[src/rtl/semaforo_pkg.sv]
// Shared types for the parametrised traffic-light controller: light states,
// lamp bundle and a small helper used to size the phase counter.
package semaforo_pkg;

  typedef enum logic [2:0] {
    OFF       = 3'd0,
    GREEN     = 3'd1,
    YELLOW    = 3'd2,
    WALK      = 3'd3,
    FLASH     = 3'd4,
    ALERT_ON  = 3'd5,
    ALERT_OFF = 3'd6
  } light_state_t;

  typedef struct packed {
    logic gc;
    logic yc;
    logic rc;
    logic gp;
    logic rp;
  } lamps_t;

  localparam lamps_t LAMPS_OFF = '0;

  function automatic int max2(input int x, input int y);
    return (x > y) ? x : y;
  endfunction

endpackage

[src/rtl/semaforo_timer.sv]
// Tick-enabled phase counter with synchronous clear and optional saturation
// at SAT_VAL; the parent owns all phase-end comparisons.
module semaforo_timer #(
  parameter int W       = 4,
  parameter int SAT_VAL = 0
) (
  input  logic         clk,
  input  logic         rst,
  input  logic         en,
  input  logic         clr,
  input  logic         sat,
  output logic [W-1:0] cnt
);

  localparam logic [W-1:0] SAT_LIM = W'(SAT_VAL);

  always_ff @(posedge clk or posedge rst) begin
    if (rst) begin
      cnt <= '0;
    end else if (en) begin
      if (clr) begin
        cnt <= '0;
      end else if (!(sat && cnt >= SAT_LIM)) begin
        cnt <= cnt + W'(1);
      end
    end
  end

endmodule

[src/rtl/semaforo_param.sv]
// Car/pedestrian traffic-light controller with parametrised phase lengths,
// latched pedestrian request, optional demand-only green and alert blinking.
module semaforo_param
  import semaforo_pkg::*;
#(
  parameter int GREEN_T     = 6,
  parameter int MIN_GREEN_T = 2,
  parameter int YELLOW_T    = 1,
  parameter int WALK_T      = 4,
  parameter int FLASH_T     = 5,
  parameter int DEMAND      = 0
) (
  input  logic clk,
  input  logic rst,
  input  logic tick,
  input  logic a,
  input  logic req,
  output logic gc,
  output logic yc,
  output logic rc,
  output logic gp,
  output logic rp,
  output logic wt
);

  localparam int MAXP = max2(max2(max2(GREEN_T, YELLOW_T), max2(WALK_T, FLASH_T)), MIN_GREEN_T);
  localparam int W    = $clog2(MAXP) + 1;
  localparam bit DEMAND_ON = (DEMAND != 0);

  localparam logic [W-1:0] G_END  = W'(GREEN_T - 1);
  localparam logic [W-1:0] MG_END = W'(MIN_GREEN_T - 1);
  localparam logic [W-1:0] Y_END  = W'(YELLOW_T - 1);
  localparam logic [W-1:0] W_END  = W'(WALK_T - 1);
  localparam logic [W-1:0] F_END  = W'(FLASH_T - 1);

  generate
    if (GREEN_T < 1 || MIN_GREEN_T < 1 || YELLOW_T < 1 || WALK_T < 1 || FLASH_T < 1 ||
        MIN_GREEN_T > GREEN_T || (FLASH_T % 2) == 0) begin : g_bad_params
      $error("semaforo_param: illegal phase-length parameters");
    end
  endgenerate

  light_state_t state;
  light_state_t next_state;
  logic [W-1:0] cnt;
  logic         req_pend;
  logic         leave_green;
  lamps_t       lamps;

  // Demand mode only releases green after the full phase and with a request waiting.
  always_comb begin
    if (DEMAND_ON) leave_green = (cnt >= G_END) && req_pend;
    else           leave_green = (cnt == G_END) || ((cnt >= MG_END) && req_pend);
  end

  always_comb begin
    next_state = state;
    if (a) begin
      next_state = (state == ALERT_ON) ? ALERT_OFF : ALERT_ON;
    end else begin
      case (state)
        OFF:                 next_state = GREEN;
        GREEN:               if (leave_green)   next_state = YELLOW;
        YELLOW:              if (cnt == Y_END)  next_state = WALK;
        WALK:                if (cnt == W_END)  next_state = FLASH;
        FLASH:               if (cnt == F_END)  next_state = GREEN;
        ALERT_ON, ALERT_OFF: next_state = GREEN;
        default:             next_state = OFF;
      endcase
    end
  end

  always_ff @(posedge clk or posedge rst) begin
    if (rst) state <= OFF;
    else if (tick) state <= next_state;
  end

  // Request latch runs every clock; a new press wins over the WALK-entry clear.
  always_ff @(posedge clk or posedge rst) begin
    if (rst) begin
      req_pend <= 1'b0;
    end else if (req) begin
      req_pend <= 1'b1;
    end else if (tick && next_state == WALK && state != WALK) begin
      req_pend <= 1'b0;
    end
  end

  semaforo_timer #(
    .W       (W),
    .SAT_VAL (GREEN_T - 1)
  ) u_timer (
    .clk (clk),
    .rst (rst),
    .en  (tick),
    .clr (next_state != state),
    .sat (DEMAND_ON && state == GREEN),
    .cnt (cnt)
  );

  always_comb begin
    lamps = LAMPS_OFF;
    case (state)
      GREEN:    begin lamps.gc = 1'b1; lamps.rp = 1'b1; end
      YELLOW:   begin lamps.yc = 1'b1; lamps.rp = 1'b1; end
      WALK:     begin lamps.rc = 1'b1; lamps.gp = 1'b1; end
      FLASH:    begin lamps.rc = 1'b1; lamps.rp = ~cnt[0]; end
      ALERT_ON: lamps.yc = 1'b1;
      default:  lamps = LAMPS_OFF;
    endcase
  end

  assign gc = lamps.gc;
  assign yc = lamps.yc;
  assign rc = lamps.rc;
  assign gp = lamps.gp;
  assign rp = lamps.rp;
  assign wt = req_pend;

endmodule

[config.mk]
export PLATFORM = ihp-sg13g2
export DESIGN_NAME = semaforo_param
export DESIGN_NICKNAME = d
export VERILOG_FILES = /design/src/rtl/semaforo_pkg.sv /design/src/rtl/semaforo_timer.sv /design/src/rtl/semaforo_param.sv
export SDC_FILE = /design/constraint.sdc
export NUM_CORES = 1
export LEC_CHECK = 0
export CAP_MARGIN = 10
export CELL_PAD_IN_SITES_DETAIL_PLACEMENT = 1
export CELL_PAD_IN_SITES_GLOBAL_PLACEMENT = 2
export CORE_AREA = 20 20 83 86
export DETAILED_ROUTE_END_ITERATION = 6
export DIE_AREA = 0 0 103 106
export DONT_BUFFER_PORTS = 1
export PLACE_DENSITY = 0.72
export RECOVER_POWER = 25
export SYNTH_ARGS = -nofsm -noshare
export SYNTH_HDL_FRONTEND = slang
export SYNTH_HIERARCHICAL = 1
export SYNTH_SLANG_ARGS = --single-unit
export TNS_END_PERCENT = 30
[constraint.sdc]
create_clock -name clk -period 2.1 [get_ports clk]
set_clock_uncertainty 0.15 [all_clocks]
set_input_delay 0.105 -clock clk [delete_from_list [all_inputs] [get_ports clk]]
set_output_delay 0.105 -clock clk [all_outputs]
set_load 0.03 [all_outputs]
; Word level (Yosys, flattened, before mapping)
; Cells that the tools add are included.
[totals]
reg_bits = 8
inputBits = 5
out_inout_bits = 6
elab_cells = 44
[op_classes]
add_sub_neg = 1
order_cmp = 1
eq_ne = 12
mux = 15
bitwise = 1
reduce_logical = 11
[ops]
columns = op, n
row1 = 2-to-1 mux 3 bit, 5
row2 = case mux 3 bit (5 select lines), 1
row3 = "equality test 3 x 2 -> 1 bit, second input constant", 3
row4 = "equality test 3 bit, second input constant", 3
row5 = "equality test 4 x 3 -> 1 bit, second input constant", 2
row6 = 2-to-1 mux 1 bit, 6
row7 = OR reduction 2 bit, 3
row8 = "adder 4 x 1 -> 4 bit, second input constant", 1
row9 = "equality test 4 x 2 -> 1 bit, second input constant", 1
row10 = ">= comparator 4 x 1 -> 1 bit, second input constant", 1
row11 = zero test 4 bit, 1
row12 = 2-to-1 mux 4 bit, 1
row13 = "equality test 3 x 1 -> 1 bit, second input constant", 1
row14 = logical AND 1 bit, 3
row15 = zero test 3 bit, 1
row16 = "inequality test 3 x 2 -> 1 bit, second input constant", 1
row17 = inequality test 3 bit, 1
row18 = OR reduction 3 bit, 1
row19 = 2-to-1 mux 2 bit, 1
row20 = case mux 1 bit (2 select lines), 1
row21 = nonzero test 2 bit, 1
row22 = logical OR 1 bit, 1
row23 = NOT 1 bit, 1

; Longest topological paths before layout
; Gate-level depths: netlist (run 1).
[logic_depth]
ltp_word = 11
mapped_depth = 10
depth_no_buf = 10

; By module
; The synthesis (run 1) kept the hierarchy.
[modules_own_cells]
columns = module, n_inst, cells_each, area_per_inst_um2, seq_area_each_um2
row1 = semaforo_param, 1, 65, 762.0, 196.0
row2 = semaforo_timer, 1, 27, 411.9, 196.0

; Worst setup path before layout (run 1)
; OpenSTA, ideal clock, no wires.
[synth_path]
path_type = reg-to-reg
from = register req_pend, in the netlist wt
to = register u_timer.cnt[2]
setup_ps = 127
arrival_time_ps = 1256
required_time_ps = 1823
slack_ps = 568
path_stages_with_launch = 8
n_path_buf = 0
synth_period_minus_slack_ps = 1532
path_cell_list = dfrbpq_1 -> nor2_1 -> a21o_1 -> or4_1 -> a221oi_1 -> a22oi_1 -> or3_1 -> o21ai_1
[synth_via]
elab_chain_cells = 7
[synth_rtl]
columns = item, line_no
row1 = start: declaration, semaforo_param.sv:46  ; logic req_pend;
row2 = start signal: assignment, semaforo_param.sv:81  ; req_pend <= 1'b0;
row3 = start signal: assignment, semaforo_param.sv:83  ; req_pend <= 1'b1;
row4 = start signal: assignment, semaforo_param.sv:85  ; req_pend <= 1'b0;
row5 = logical AND 1 bit, semaforo_param.sv:53  ; else leave_green = (cnt == G_END) || ((cnt >= MG_END) && req_pend);
row6 = logical OR 1 bit, semaforo_param.sv:53
row7 = 2-to-1 mux 3 bit, semaforo_param.sv:63  ; GREEN: if (leave_green) next_state = YELLOW;
row8 = case mux 3 bit (5 select lines), semaforo_param.sv:61  ; case (state)
row9 = 2-to-1 mux 3 bit, semaforo_param.sv:58  ; if (a) begin
row10 = inequality test 3 bit, semaforo_param.sv:96  ; .clr (next_state != state),
row11 = 2-to-1 mux 4 bit, semaforo_timer.sv:21  ; if (clr) begin
row12 = end signal: assignment, semaforo_timer.sv:24  ; cnt <= cnt + W'(1);
row13 = end: declaration, semaforo_timer.sv:12  ; output logic [W-1:0] cnt
; No other way between the ends.
; A chain may end at the register's enable or synchronous reset.

; Worst setup path after layout (run 1)
; Ends and elaborated chain as after synthesis.

==> results.md, run 1 <==
- Seq cells post-synth: 8
- Initial Util: 31.1%
- Sequential fraction of the synthesis area: 33.4%
- Worst-Skew Late Latency: 140 ps
- Leak: 0.149 uW
- DR vias: 656
- Clk root buf: buf_2
- Final Critical Period: 1750 ps
- Crit path max fanout: 5
- TritonCTS clock tree: done
- Max-fanout violation count: 0
- Simple-Gate Fraction of Synth Area: 33.1%
- Antenna cells: 0
- Final Hold Viols: 0
- Fillers: 296
- Clk slew on worst S/H paths: 50 ps
- Main combinational cell family by area after synthesis: simple AND/OR/NAND/NOR gates
- Top cells by area, synth: dfrbpq_1, o21ai_1, nor2_1
- Hold Crit Class: in -> reg
- Largest net degree at the start of global routing: 11
- Reg-to-reg critical path endpoint: u_timer/cnt[2]
- Final HPWL from detailed placement: 1970 um
- Cells after Synth: 92
- Worst-case clock buffer depth: 2
- Die ar.: 10,900 sq um
- Comb pwr share: 35.8%
- Seq pwr share: 52.3%
- Req. time, crit path: 1970 ps
- PwrDens: 391 nW/um^2
- Initial DRT Pass Iterations: 4
- Reg-to-Reg Start: wt
- Avg Cell Area, Syn: 12.8 sq um
- Register area: 392 sq um
- Synth top area share: 33.4%
- Final Max Tran Viols: 0
- Vias per Instance: 6.50
- # rows: 16
- Post-synth top flop: dfrbpq_1
- Status: complete, no violations
- Synthesis Warnings: 4
- Critical path type: reg -> reg
- Worst VDD drop: 1.59 mV
- RSZ-0062 raised after global routing: false
- Cell internal pwr: 323 uW
- Footprint of the multi-input gates: 720 sq um
- Vias in the first global route: 676
- CP max stage delay: 310 ps
- Multiplexer share of the synthesized area: 1.55%
- Routed wire per std cell: 23.6 um
- WHS: 12.2 ps
- Global route overflow: 0
- Setup violators final: 0
- Residual DRC: 0
- CP cell instances: nor2_1 > a21o_1 > or4_1 > a221oi_1 > a22oi_1 > or3_1 > o21ai_1
- Compound-Gate Fraction of Synth Area: 25.5%
- Max-slew headroom: 83.3%
- Routed Antenna Nets: 0
- Final wirelength: 2380 um
- Hold Startpoint: tick
- Clock group share of total power: 11.9%
- Post-layout util: 33.3%
- Initial DRC count: 28
- First-pass GRT wire length: 3950 um
- Post-CTS Setup Bufs: 0
- I/O Buffers: 0
- CORE AREA: 3770 sq um
- Reg2reg path depth: 7
- Routability cong.: 0.491
- Hold Crit Endpoint: u_timer/cnt[3]
- Cell taking the most area after synthesis: dfrbpq_1
- Crit end category: register
- Sw Ratio: 34.3%
- CP max stage cell: dfrbpq_1
- Synth Cell Area: 1170 sq um
- P&R area growth vs syn: 6.95%
- Fmax: 571 MHz
- Critical Path AT: 1620 ps
- Die Y: 106 um
- Num Clock Sinks: 8
- H-tree levels: 1
- CTS buffer count: 3
- DIE WIDTH: 103 um
- Power Total: 491 uW
- # Max-Cap Violations: 0
- Fin crit share: 83.4%
- Hold Path Stages: 3
- Net count, final: 108
- Total GRT Usage: 3.21%
- Worst Tran Pin Value: 419 ps
- Share of layout cells above drive strength 1: 5.94%
- Initial antenna violation count: 0
- Synth unique cells: 26
- Worst reg-to-reg setup slack: 350 ps
- Startpoint types: register
- Switch Pwr: 169 uW
- Setup Total Neg Slack: 0 ps
- Tapcell Cnt: 0
- Num ports: 11
- Xor/xnor share of the synthesized area: 1.24%
==> routing by layer <==
layer / part of all wire [%] / GRT usage [%] / wire length [um] / vias up
Metal1: - / - / - / 345
Metal2: 51 / 7.59 / 1220 / 307
Metal3: 48 / 5.53 / 1140 / 4
Metal4: 0.76 / 0 / 18 / 0
Metal5: 0 / 0 / 0 / -
==> sequential cells by signal (all words and copies together) (netlist names) <==
name,flops
u_timer/cnt,4
state,3
wt,1
==> kinds of logic after synthesis <==
| logic type | after synthesis |
|---|---|
| multiplexers | 1 |
| flip-flops | 8 |
| buffers and inverters | 8 |
| AO/OA/AOI/OAI | 29 |
| other | 1 |
| AND/OR/NAND/NOR | 44 |
| XOR/XNOR | 1 |
==> critical path: cells and delay by family, from the launching register on <==
| kind | cells | cell delay [ps] |
|---|---|---|
| DFF | 1 | 310 |
| AOI/OAI and AO/OA | 4 | 690 |
| and+or+nand+nor | 3 | 490 |
==> power groups by stage <==
stage / clock, uW / sequential, uW / combinational [uW]
after floorplan: 0 / 253 / 143
after global placement: 0 / 261 / 172
after detailed placement: 0 / 261 / 173
after CTS: 60.5 / 258 / 177
after global routing: 67.2 / 260 / 196
final: 58.4 / 257 / 176
==> cells in the mapped netlist (2+ instances only) <==
master	instances
nand2_1	9
nor3_1	3
o21ai_1	13
a22oi_1	2
nor2_1	12
a221oi_1	3
a21o_1	3
nor4_1	2
and2_1	2
inv_1	6
or3_1	2
nand3b_1	2
dfrbpq_1	8
nand2b_1	7
a21oi_1	7
==> through the flow <==
| stage | setup WS (ps) | cells | instance area (sq um) |
|---|---|---|---|
| floorplan | 568 | 93 | 1180 |
| global placement | 389 | 95 | 1190 |
| detailed placement | 350 | 95 | 1190 |
| CTS | 335 | 100 | 1250 |
| global route | 209 | 101 | 1260 |
| finish | 349 | 101 | 1260 |
==> what timing repair did <==
item	in CTS	in global routing
hold buffers	2	0
endpoints found under the hold margin	7	0
resized for setup	0	0
==> final cells by class <==
class                      count  share of cell area, %
timing repair buffer           7                   5.49
sequential                     8                   31.2
multi-input combinational     75                   57.4
tie                            2                   1.16
clock buffer                   3                   2.17
inverter                       6                   2.60
==> layout by cell type, fill, tap and decap left out, types with 2 or more instances in the layout <==
cell / instances
dlygate4sd3_1: 2
buf_1: 5
a21oi_1: 7
nand3b_1: 2
nand2_1: 9
inv_1: 6
a21o_1: 3
a221oi_1: 3
nor3_1: 3
or3_1: 2
nand2b_1: 7
and2_1: 2
a22oi_1: 2
nor2_1: 12
buf_2: 3
nor4_1: 2
o21ai_1: 13
dfrbpq_1: 8
tielo: 2
==> worst max path at each step <==
stage               from  slack [ps]  cells past startpoint              to
CTS                   wt         340                      7  u_timer/cnt[2]
global route          wt         210                      7  u_timer/cnt[2]
detailed placement    wt         350                      7  u_timer/cnt[2]
floorplan             wt         570                      7  u_timer/cnt[2]
finish                wt         350                      7  u_timer/cnt[2]
global placement      wt         390                      7  u_timer/cnt[2]
No activity file was read; power rests on OpenSTA's default activity.
==> run 2, diff against run 1 <==
--- a/config.mk
+++ b/config.mk
@@ -5,14 +5,15 @@
 export SDC_FILE = /design/constraint.sdc
 export NUM_CORES = 1
 export LEC_CHECK = 0
+export ABC_AREA = 1
 export CAP_MARGIN = 10
 export CELL_PAD_IN_SITES_DETAIL_PLACEMENT = 1
 export CELL_PAD_IN_SITES_GLOBAL_PLACEMENT = 2
-export CORE_AREA = 20 20 83 86
+export CORE_MARGIN = 20
+export CORE_UTILIZATION = 33
 export DETAILED_ROUTE_END_ITERATION = 6
-export DIE_AREA = 0 0 103 106
 export DONT_BUFFER_PORTS = 1
-export PLACE_DENSITY = 0.72
+export PLACE_DENSITY = 0.82
 export RECOVER_POWER = 25
 export SYNTH_ARGS = -nofsm -noshare
 export SYNTH_HDL_FRONTEND = slang
==> constraint.sdc (replaced) <==
create_clock -name clk -period 1.55 [get_ports clk]
set_clock_uncertainty 0.15 [all_clocks]
set_input_delay 0.0775 -clock clk [delete_from_list [all_inputs] [get_ports clk]]
set_output_delay 0.0775 -clock clk [all_outputs]
set_load 0.03 [all_outputs]
==> results.md, run 2 <==
- Top cells by area, synth: dfrbpq_1, nand2_1, a21oi_1
- Clk slew on worst S/H paths: 60 ps (about the same)
- Mapped Nets: 118
- Most frequent cells in the layout: nand2_1, buf_1, inv_1
- Crit path max fanout: 5 (unchanged)
- Worst reg-to-reg setup slack: 50 ps (-300 ps)
- Metal3 usage: 6.68% (+1.1 points)
- Delay-heaviest family, CP: simple AND/OR/NAND/NOR gates
- DP Area: 1480 sq um (+24%)
- TritonCTS clock tree: done
- Max-slew headroom: 85.9% (+2.6 points)
- CP cell instances: nor2_2 > buf_1 > a21oi_1 > o21ai_1 > nor2_2 > nand2_2 > nand2_2 > xnor2_1 > nand2_2 > nand2b_2 > nor2_2 > nand2_2 > nand2_1
- Setup violators final: 0 (unchanged)
- Synth Cell Area: 1310 sq um (+12%)
- Initial DRT Pass Iterations: 4 (unchanged)
- Total GRT Usage: 4.12% (+0.92 points)
- Tapcell Cnt: 0 (unchanged)
- Worst VDD drop: 6.91 mV (+330%)
- Critical Path AT: 1400 ps (-220 ps)
- Final Critical Period: 1500 ps (-252 ps)
- Hold Crit Class: in -> reg
- Share of layout cells above drive strength 1: 26.7% (+21 points)
- Initial antenna violation count: 0 (unchanged)
- Num Clock Sinks: 8 (unchanged)
- Cell taking the most area after synthesis: dfrbpq_1
- Post-synth top flop: dfrbpq_1
- Most Crowded Layer GR: Metal2
- Initial DRC count: 46 (+64%)
- Setup Total Neg Slack: 0 ps (unchanged)
- Req. time, crit path: 1450 ps (-520 ps)
- Synth top area share: 29.8% (-3.6 points)
- Routed Antenna Nets: 0 (unchanged)
- WHS: 11.5 ps (-0.636 ps)
- Synth unique cells: 20 (-23%)
- GR Layer Usage Metal2: 10.3% (+2.7 points)
- Global route overflow: 0 (unchanged)
- Filler-free cell count of the finished design: 146 (+45%)
- Synthesis Warnings: 4 (unchanged)
- CTS buffer count: 3 (unchanged)
- First-pass GRT wire length: 4820 um (+22%)
- Vias per Instance: 5.47 (-16%)
- Count leader, synth: nand2_1
- Post-synth top cells: nand2_1, inv_1, a21oi_1
- Fmax: 667 MHz (+17%)
- Biggest register: u_timer/cnt
- Crit end category: register
- Die ar.: 10,600 sq um (-2.7%)
- Placed cells: 134 (+41%)
- DIE WIDTH: 103 um (about the same)
- Final HPWL from detailed placement: 2410 um (+22%)
- CP max stage cell: dfrbpq_2
- Die Y: 103 um (-2.7%)
- Fin crit share: 96.7% (+13 points)
- Leak: 0.111 uW (-25%)
- Final wirelength: 2960 um (+24%)
- Final Hold Viols: 0 (unchanged)
- Largest net degree at the start of global routing: 9 (-2)
- Num ports: 11 (unchanged)
- Max-fanout violation count: 0 (unchanged)
- PwrDens: 673 nW/um^2 (+72%)
- Final Max Tran Viols: 0 (unchanged)
- Worst-Skew Late Latency: 160 ps (+20 ps)
- P&R area growth vs syn: 23.9%
- Residual DRC: 0 (unchanged)
- Most used cell, CP: nand2_2
- Startpoint types: register
- Initial Util: 36.8% (+5.7 points)
- Status: complete, no violations
- Routability cong.: 0.487 (-0.75%)
- Max FFs per register: 4 (unchanged)
- Vias in the first global route: 814 (+20%)
- Cells after Synth: 113 (+23%)
- Post-route cell area: 1630 sq um (+30%)
- Critical path type: reg -> reg
- I/O Buffers: 0 (unchanged)
- CORE AREA: 3570 sq um (-5.5%)
- Routed wire per std cell: 20.3 um (-14%)
- # Max-Cap Violations: 0 (unchanged)
- Net count, final: 152 (+41%)
- Worst-case clock buffer depth: 2 (unchanged)
- RSZ-0062 raised after global routing: true
- H-tree levels: 1 (unchanged)
- CP max stage delay: 210 ps (-100 ps)
- Buf/Inv on CP: 1 (+1)
- DR vias: 798 (+22%)
- Avg Cell Area, Syn: 11.6 sq um (-8.9%)
- Clk root buf: buf_2
- Metal4 Use GR: 0% (unchanged)
- Antenna cells: 0 (unchanged)
- Leading cell type in the layout, fill and taps excluded: nand2_1
- Seq cells post-synth: 8 (unchanged)
- Worst Tran Pin Value: 355 ps (-64.9 ps)
- Sequential fraction of the synthesis area: 29.8% (-3.6 points)
- # rows: 15 (-1)
==> run 2: cell count changes in the layout (fill, tap and decap cells not counted), moves of 5 or more <==
| cell | before | now |
|---|---|---|
| buf_1 | 5 | 27 |
| nand2_1 | 9 | 31 |
| nand2_2 | 0 | 10 |
| nor2_1 | 12 | 3 |
| dfrbpq_1 | 8 | 1 |
| dfrbpq_2 | 0 | 7 |
| nor2_2 | 1 | 8 |
| o21ai_1 | 13 | 7 |
| inv_1 | 6 | 11 |
| nand2b_1 | 7 | 2 |
==> run 2: layout make-up <==
| class | instances | area, sq um |
|---|---|---|
| multi-input cells | 90 | 840 |
| clock buffers | 4 | 34.5 |
| fillers | 292 | 1940 |
| repair buffers | 29 | 238 |
| flip-flops and latches | 8 | 405 |
| tie cells | 1 | 7.26 |
| inverters | 14 | 103 |
==> run 2: timing repair <==
| item | in CTS | in global routing |
|---|---|---|
| resized for setup | 1 | 11 |
| pin swaps | 0 | 6 |
| endpoints found under the hold margin | 16 | 0 |
| hold buffers | 3 | 0 |
| setup buffers | 0 | 5 |
| gates cloned | 0 | 0 |
| endpoints found under the setup margin | 2 | 4 |
==> run 2: stage by stage <==
stage               util [%]  power (uW)  setup slack [ps]
global route            45.6        1180             -95.4
finish                  45.6        1100              51.1
detailed placement      41.4         940              6.12
floorplan                  -         784              7.22
CTS                     43.8        1050              17.9
global placement        41.4         931              24.6
==> run 2: worst reg2reg max path: cells and delay by family (launching register included) <==
kind            cells  stage delay, ps
simple gates        9             640
flops               1             210
compound gates      2             180
xor+xnor            1             120
buf+inv             1              90
==> run 2: power breakdown <==
part,internal [uW],switching (uW)
logic,235,359
clock network,45.5,49.4
registers,352,55.7
total,632,464
==> run 2: layer usage <==
| layer | up-vias | routed length, um |
|---|---|---|
| Metal3 | 18 | 1370 |
| Metal5 | - | 0 |
| Metal1 | 422 | - |
| Metal2 | 358 | 1480 |
| Metal4 | 0 | 107 |
==> run 2: path summary, 6_finish.rpt <==
check / startpoint / end / cells after the start
max in group asynchronous: rst / state[1] / 2
min in group asynchronous: rst / u_timer/cnt[2] / 2
hold reg to reg: state[0] / state[0] / 2
hold / removal: tick / wt / 5
setup reg to reg: u_timer/cnt[1] / u_timer/cnt[3] / 13
setup / recovery: u_timer/cnt[1] / u_timer/cnt[3] / 13
==> run 2: kinds of logic after synthesis <==
family	count (synthesis)	synth area share, %
AOI/OAI and AO/OA	16	11.0
xor gates and xnor gates	2	2.21
buffers and inverters	14	7.87
DFF	8	29.8
other	1	0.552
and+or+nand+nor	72	48.5
